## src/rtl/row_ptr_sequencer.sv

```systemverilog
// Row pointer sequencer: steps a row pointer up or down through a frame of L rows,
// counting completed frames and ending the run after a programmed frame count.
module row_ptr_sequencer #(
    parameter int unsigned NUM_ROWS   = 8,
    parameter int unsigned PTR_BITS   = $clog2(NUM_ROWS),
    parameter int unsigned FRAME_BITS = 8
) (
    input  logic                  clk,
    input  logic                  reset_n,
    input  logic                  start,
    input  logic                  stop,
    input  logic                  advance,
    input  logic                  dir,
    input  logic [PTR_BITS:0]     active_rows,
    input  logic [FRAME_BITS-1:0] num_frames,
    input  logic                  load,
    input  logic [PTR_BITS-1:0]   load_ptr,
    output logic [PTR_BITS-1:0]   row_ptr,
    output logic                  busy,
    output logic                  row_first,
    output logic                  row_last,
    output logic                  wrap,
    output logic                  done,
    output logic [FRAME_BITS-1:0] frame_cnt
);

    typedef enum logic {StIdle, StRun} state_e;

    localparam logic [PTR_BITS:0] MaxRows = (PTR_BITS + 1)'(NUM_ROWS);

    state_e                  state_q, state_d;
    logic [PTR_BITS-1:0]     ptr_q, ptr_d;
    logic [FRAME_BITS-1:0]   frame_q, frame_d;
    logic [FRAME_BITS-1:0]   nf_q, nf_d;
    logic [PTR_BITS:0]       limit_q, limit_d;
    logic                    dir_q, dir_d;
    logic                    wrap_q, wrap_d;
    logic                    done_q, done_d;

    logic [PTR_BITS:0]       limit_start;
    logic [PTR_BITS-1:0]     last_start;
    logic [PTR_BITS-1:0]     last_q;
    logic [PTR_BITS-1:0]     load_clamped;
    logic [FRAME_BITS-1:0]   frame_inc;
    logic                    at_end;

    // Out-of-range row counts (zero or above NUM_ROWS) fall back to the full array.
    assign limit_start  = (active_rows != '0 && active_rows <= MaxRows) ? active_rows : MaxRows;
    assign last_start   = PTR_BITS'(limit_start - 1'b1);
    assign last_q       = PTR_BITS'(limit_q - 1'b1);
    assign load_clamped = ({1'b0, load_ptr} >= limit_q) ? last_q : load_ptr;
    assign frame_inc    = frame_q + 1'b1;
    assign at_end       = dir_q ? (ptr_q == '0) : (ptr_q == last_q);

    always_ff @(posedge clk) begin
        if (!reset_n) begin
            state_q <= StIdle;
            ptr_q   <= '0;
            frame_q <= '0;
            nf_q    <= '0;
            limit_q <= MaxRows;
            dir_q   <= 1'b0;
            wrap_q  <= 1'b0;
            done_q  <= 1'b0;
        end else begin
            state_q <= state_d;
            ptr_q   <= ptr_d;
            frame_q <= frame_d;
            nf_q    <= nf_d;
            limit_q <= limit_d;
            dir_q   <= dir_d;
            wrap_q  <= wrap_d;
            done_q  <= done_d;
        end
    end

    always_comb begin
        state_d = state_q;
        ptr_d   = ptr_q;
        frame_d = frame_q;
        nf_d    = nf_q;
        limit_d = limit_q;
        dir_d   = dir_q;
        wrap_d  = 1'b0;
        done_d  = 1'b0;
        unique case (state_q)
            StIdle: begin
                if (start) begin
                    state_d = StRun;
                    limit_d = limit_start;
                    dir_d   = dir;
                    nf_d    = num_frames;
                    frame_d = '0;
                    ptr_d   = dir ? last_start : '0;
                end
            end
            StRun: begin
                if (stop) begin
                    state_d = StIdle;
                    done_d  = 1'b1;
                    ptr_d   = '0;
                end else if (load) begin
                    ptr_d = load_clamped;
                end else if (advance) begin
                    if (at_end) begin
                        wrap_d  = 1'b1;
                        frame_d = frame_inc;
                        if (nf_q != '0 && frame_inc == nf_q) begin
                            state_d = StIdle;
                            done_d  = 1'b1;
                            ptr_d   = '0;
                        end else begin
                            ptr_d = dir_q ? last_q : '0;
                        end
                    end else begin
                        ptr_d = dir_q ? ptr_q - 1'b1 : ptr_q + 1'b1;
                    end
                end
            end
            default: state_d = StIdle;
        endcase
    end

    always_comb begin
        busy      = (state_q == StRun);
        row_ptr   = ptr_q;
        wrap      = wrap_q;
        done      = done_q;
        frame_cnt = frame_q;
        row_first = busy && (dir_q ? (ptr_q == last_q) : (ptr_q == '0));
        row_last  = busy && (dir_q ? (ptr_q == '0) : (ptr_q == last_q));
    end

endmodule

```

## config.mk

```make
export PLATFORM = ihp-sg13g2
export DESIGN_NAME = row_ptr_sequencer
export DESIGN_NICKNAME = d
export VERILOG_FILES = /design/src/rtl/row_ptr_sequencer.sv
export SDC_FILE = /design/constraint.sdc
export NUM_CORES = 1
export LEC_CHECK = 0
export BUFFER_PORTS_ARGS = -buffer_cell sg13g2_buf_2
export CAP_MARGIN = 20
export CORE_MARGIN = 20
export CORE_UTILIZATION = 50
export DETAILED_ROUTE_END_ITERATION = 16
export GPL_TIMING_DRIVEN = 0
export PLACE_DENSITY = 0.73
export SYNTH_ARGS = -nofsm -noshare
export SYNTH_HDL_FRONTEND = slang
export SYNTH_SLANG_ARGS = --single-unit
```

## constraint.sdc

```tcl
create_clock -name clk -period 2.93 [get_ports clk]
set_clock_uncertainty 0.15 [all_clocks]
set_input_delay 0.4395 -clock clk [delete_from_list [all_inputs] [get_ports clk]]
set_output_delay 0.4395 -clock clk [all_outputs]
set_load 0.05 [all_outputs]
```

---- Word level (Yosys, flattened, before mapping) ----
Cells that the tools add are included.
storage, ports and cells
  output and inout port bits .............. 16
  flip-flop bits (word level) ............. 27
  logic and storage cells ................. 71
  input port bits ......................... 22
operators by class
  muxes and demuxes ....................... 33
  $lt $le $gt $ge ......................... 2
  reductions and logical operators ........ 12
  eq/ne operators ......................... 8
  add/subtract/negate cells ............... 5
  bitwise gates (word level) .............. 3
operators by type and width
  kind                                                    count
  two-way mux 8 bit                                       5
  two-way mux 3 bit                                       10
  one-hot mux 8 bit (2 select lines)                      1
  two-way mux 1 bit                                       14
  subtractor 3 x 1 -> 3 bit (second input constant)       3
  adder 8 x 1 -> 8 bit (second input constant)            1
  equality test 8 bit                                     1
  inequality test 2 bit (second input constant)           4
  nonzero test 8 bit                                      1
  one-hot mux 3 bit (2 select lines)                      1
  AND reduction 2 bit                                     3
  AND reduction 5 bit                                     1
  OR reduction 5 bit                                      1
  >= comparator 3 x 4 -> 1 bit                            1
  less-or-equal comparator 4 bit (second input constant)  1
  logical AND 1 bit                                       4
  two-way mux 4 bit                                       1
  inequality test 4 bit (second input constant)           1
  nonzero test 4 bit                                      1
  adder 3 x 1 -> 3 bit (second input constant)            1
  equality test 3 bit                                     1
  zero test 3 bit                                         1
  inverter 1 bit                                          3
  inequality test 2 x 1 -> 1 bit (second input constant)  1
  one-hot mux 1 bit (2 select lines)                      1

---- Logic depth before layout (Yosys ltp) ----
  word-level depth ........................ 9
  mapped depth ............................ 8
  mapped depth without buffers ............ 6

---- Worst setup path before layout ----
Ideal clock, no wire load.
  kind .................................... register to output
  start ................................... register ptr_q[0], in the netlist row_ptr[0]
  end ..................................... output row_last
  path slack .............................. 1.025 ns
  cell stages (with the launch flop) ...... 7
  arrival ................................. 1.316 ns
  required time ........................... 2.341 ns
  path buffers ............................ 2
  cell sequence ........................... dfrbpq_1 > buf_4 > nor2b_1 > a221oi_1 > or3_1 > buf_2 > a21oi_1
on the way
  cells in the longest elaborated chain, start to end .. 3
ends and longest elaborated chain
  what                                                    RTL line  RTL
  start: declaration                                      32        logic [PTR_BITS-1:0] ptr_q, ptr_d;
  start signal: assignment                                67        ptr_q <= ptr_d;
  equality test 3 bit or zero test 3 bit (tied branches)  131       row_last = busy && (dir_q ? (ptr_q == '0) : (ptr_q == last_q));
  two-way mux 1 bit (*)                                   131
  logical AND 1 bit (*)                                   131
  end: declaration                                        21        output logic row_last,
Mark *: on every way between the ends. The rest lies on a longest branch, timed or not.

---- Worst setup path in the final report ----
Same ends and word-level chain as after synthesis.

==> metrics.cfg <==
[run_status]
status=finished clean

[timing]
max_slew_margin=0.874
fmax_mhz=493
fin_tns_setup_ns=0
drv_fanout=0
hold_viol=0
grt_setup_unrepaired=no
fin_crit_sh=0.692
slew_violations=0
tightest_slew_ns=0.316
worst_slack_ns=0.902
setup_viol=0
fin_crit_ns=2.03

[die]
start_util=0.532
io_pins=38
die_w_um=124
fp.dieH_um=124
fp-row-count=21
dieArea_um2=15400
core-area_um2=6670
tap_cells=0

[critical_path]
crit_path_end_kind=output port
arrival_ns=1.44
startpoint_type=register
worst-setup-path-type=reg -> out
worstPathMaxFanout=8
required_ns=2.34

[finish]
final_common_cell=buf_2
area_delta_synth_final_pct=19.0
diodes=0
nFillCells=382
nNetsFinal=360
multi_input_area_um2=2080
drive_above_1_share=0.145
regArea_um2=1320
layout_common_cells=buf_2 (40), nand2_1 (36), a21oi_1 (31), dfrbpq_1 (27), tiehi (27)

[logic_synthesis]
synth_cell_types=32
yosysWarnings=1
ys_ff_latch=27
synthTopCellsByArea=dfrbpq_1 (37%), a21oi_1 (7.9%), nand2_1 (7.4%)
synth-compound-area-share=0.199
synth_mux_area_frac=0.0153
synth_top_area_cell=dfrbpq_1
synth_comb_area_leader=simple AND/OR/NAND/NOR gates
synth_xor_area_frac=0.0654
syn_area_per_cell_um2=13.8
synth-simple-area-share=0.305
netlist_area_um2=3550
synth_top_area_frac=0.373
synth.yosys.seq_area_share=0.373
netlist_instances=258

[clock_network]
cts_tree=done
postCtsSetupBuffers=0
cts_sinks=27
clk_path_buf_depth=2
clk_pin_slew_worst_paths_ns=0.05
cts_resized=0
clk_latency_ns=0.19
htree_levels=2
clockRootBuffer=buf_4
hold_buffers=0
numCtsBuffers=5

[global_route]
grt_max_degree=9
grtUsagemetal4=0.00121
grt_usage=0.0674
gr-usage-metal2=0.164
grtUsagemetal3=0.111
antenna_found_initial=0
grt_pass1_vias=2046
overflow=0
grt_pass1_wl_mm=12.2
busiest_layer=Metal2

[placement]
port_buffers=37
place.gp.congestion=0.503
pre_cts_ws_ns=1.11
hpwl_mm=5.98

[worst_hold_path]
worstHoldPathType=reg -> reg

[route]
wirelength_metal2_mm=3.89
firstDrtPassIters=4
vias=1960
wl_metal4_um=143
wl_metal3_mm=3.40
drc=0
drt_iter0_drc=93
avgViaCountPerCell=5.82
drt.antenna.violating_nets=0
drt-total-wl_mm=7.44
wl_per_cell_um=22.1

[power]
p_int_w=0.000635
pwr-share-clk=0.177
p_switching_w=0.000180
p_leak_nw=164
power.density_nw_per_um2=193
ir_drop_v=0.00249
p_sw_frac=0.221
seqPwrFrac=0.643
combPwrFrac=0.180

[job]
cap_viol_max_count=0

metal layers:
| layer | share of wire | vias up |
|---|---|---|
| Metal3 | 0.46 | 31 |
| Metal2 | 0.52 | 871 |
| Metal5 | 0 | - |
| Metal4 | 0.019 | 0 |
| Metal1 | - | 1058 |
power by group through the flow:
stage	Combinational [W]	Sequential, W	Clock [W]
2_1_floorplan	0.0000913	0.000539	0
3_3_place_gp	0.000139	0.000532	0
3_5_place_dp	0.000145	0.000532	0
4_1_cts	0.000145	0.000524	0.000151
5_1_grt	0.000162	0.000526	0.000161
6_report	0.000146	0.000524	0.000144
stage by stage:
| step | hold WS (ns) | cells | cell area, um2 | power, W | utilization |
|---|---|---|---|---|---|
| after floorplan | 0.136 | 284 | 3740 | 0.000630 | - |
| after global placement | 0.154 | 321 | 4070 | 0.000671 | 0.611 |
| after detailed placement | 0.158 | 331 | 4150 | 0.000677 | 0.622 |
| after CTS | 0.172 | 337 | 4220 | 0.000821 | 0.633 |
| after global routing | 0.204 | 337 | 4220 | 0.000849 | 0.633 |
| final | 0.168 | 337 | 4220 | 0.000815 | 0.633 |
cell usage after synthesis:
master    instances
nand2_1          36
a21oi_1          31
dfrbpq_1         27
o21ai_1          24
nor2_1           14
inv_1            12
nor3_1           12
nor2b_1          11
xnor2_1          11
a21o_1            7
nand2b_1          6
nand3_1           6
nand3b_1          6
a221oi_1          5
buf_1             5
or2_1             5
xor2_1            5
and2_1            4
and3_1            4
a22oi_1           3
buf_2             3
mux2_1            3
nand4_1           3
or3_1             3
or4_1             3
and4_1            2
nor4_1            2
a21oi_2           1
and4_2            1
buf_4             1
nand2_2           1
tiehi             1
path summary, 6_finish.rpt:
check,slack [ns],startpoint,depth (start not counted),endpoint
setup / recovery,0.90,row_ptr[0],8,row_last
hold / removal,0.17,nf_q[2],2,nf_q[2]
setup reg to reg,1.21,frame_cnt[1],6,done
hold reg to reg,0.17,nf_q[2],2,nf_q[2]
kinds of logic (layout without fill, tap and decap cells):
family                 Yosys count  in the layout
AO/OA/AOI/OAI                   71             71
XOR/XNOR                        16             16
buffers and inverters           21             74
flip-flops                      27             27
multiplexers                     3              3
other                            1             27
AND/OR/NAND/NOR                119            119
worst max-delay path, stage by stage, from the launching register on:
cell and delay [ns]:
dfrbpq_1 0.19, buf_4 0.07, buf_1 0.13, nor2b_1 0.10, a221oi_1 0.25, or3_1 0.15
buf_2 0.11, a21oi_1 0.07, buf_2 0.15
flip-flops by register name, indices dropped and copies added, names as in the netlist:
signal,flops
busy,1
dir_q,1
done,1
frame_cnt,8
limit_q,4
nf_q,8
row_ptr,3
wrap,1
cell type report:
type,instances,area share
Sequential cell,27,0.313
Clock buffer,5,0.0172
Buffer,9,0.0185
Clock inverter,1,0.00129
Multi-Input combinational cell,209,0.491
Inverter,12,0.0155
Tie cell,27,0.0464
Timing Repair Buffer,47,0.0966
Note: power is estimated with default switching activity, not from simulation.
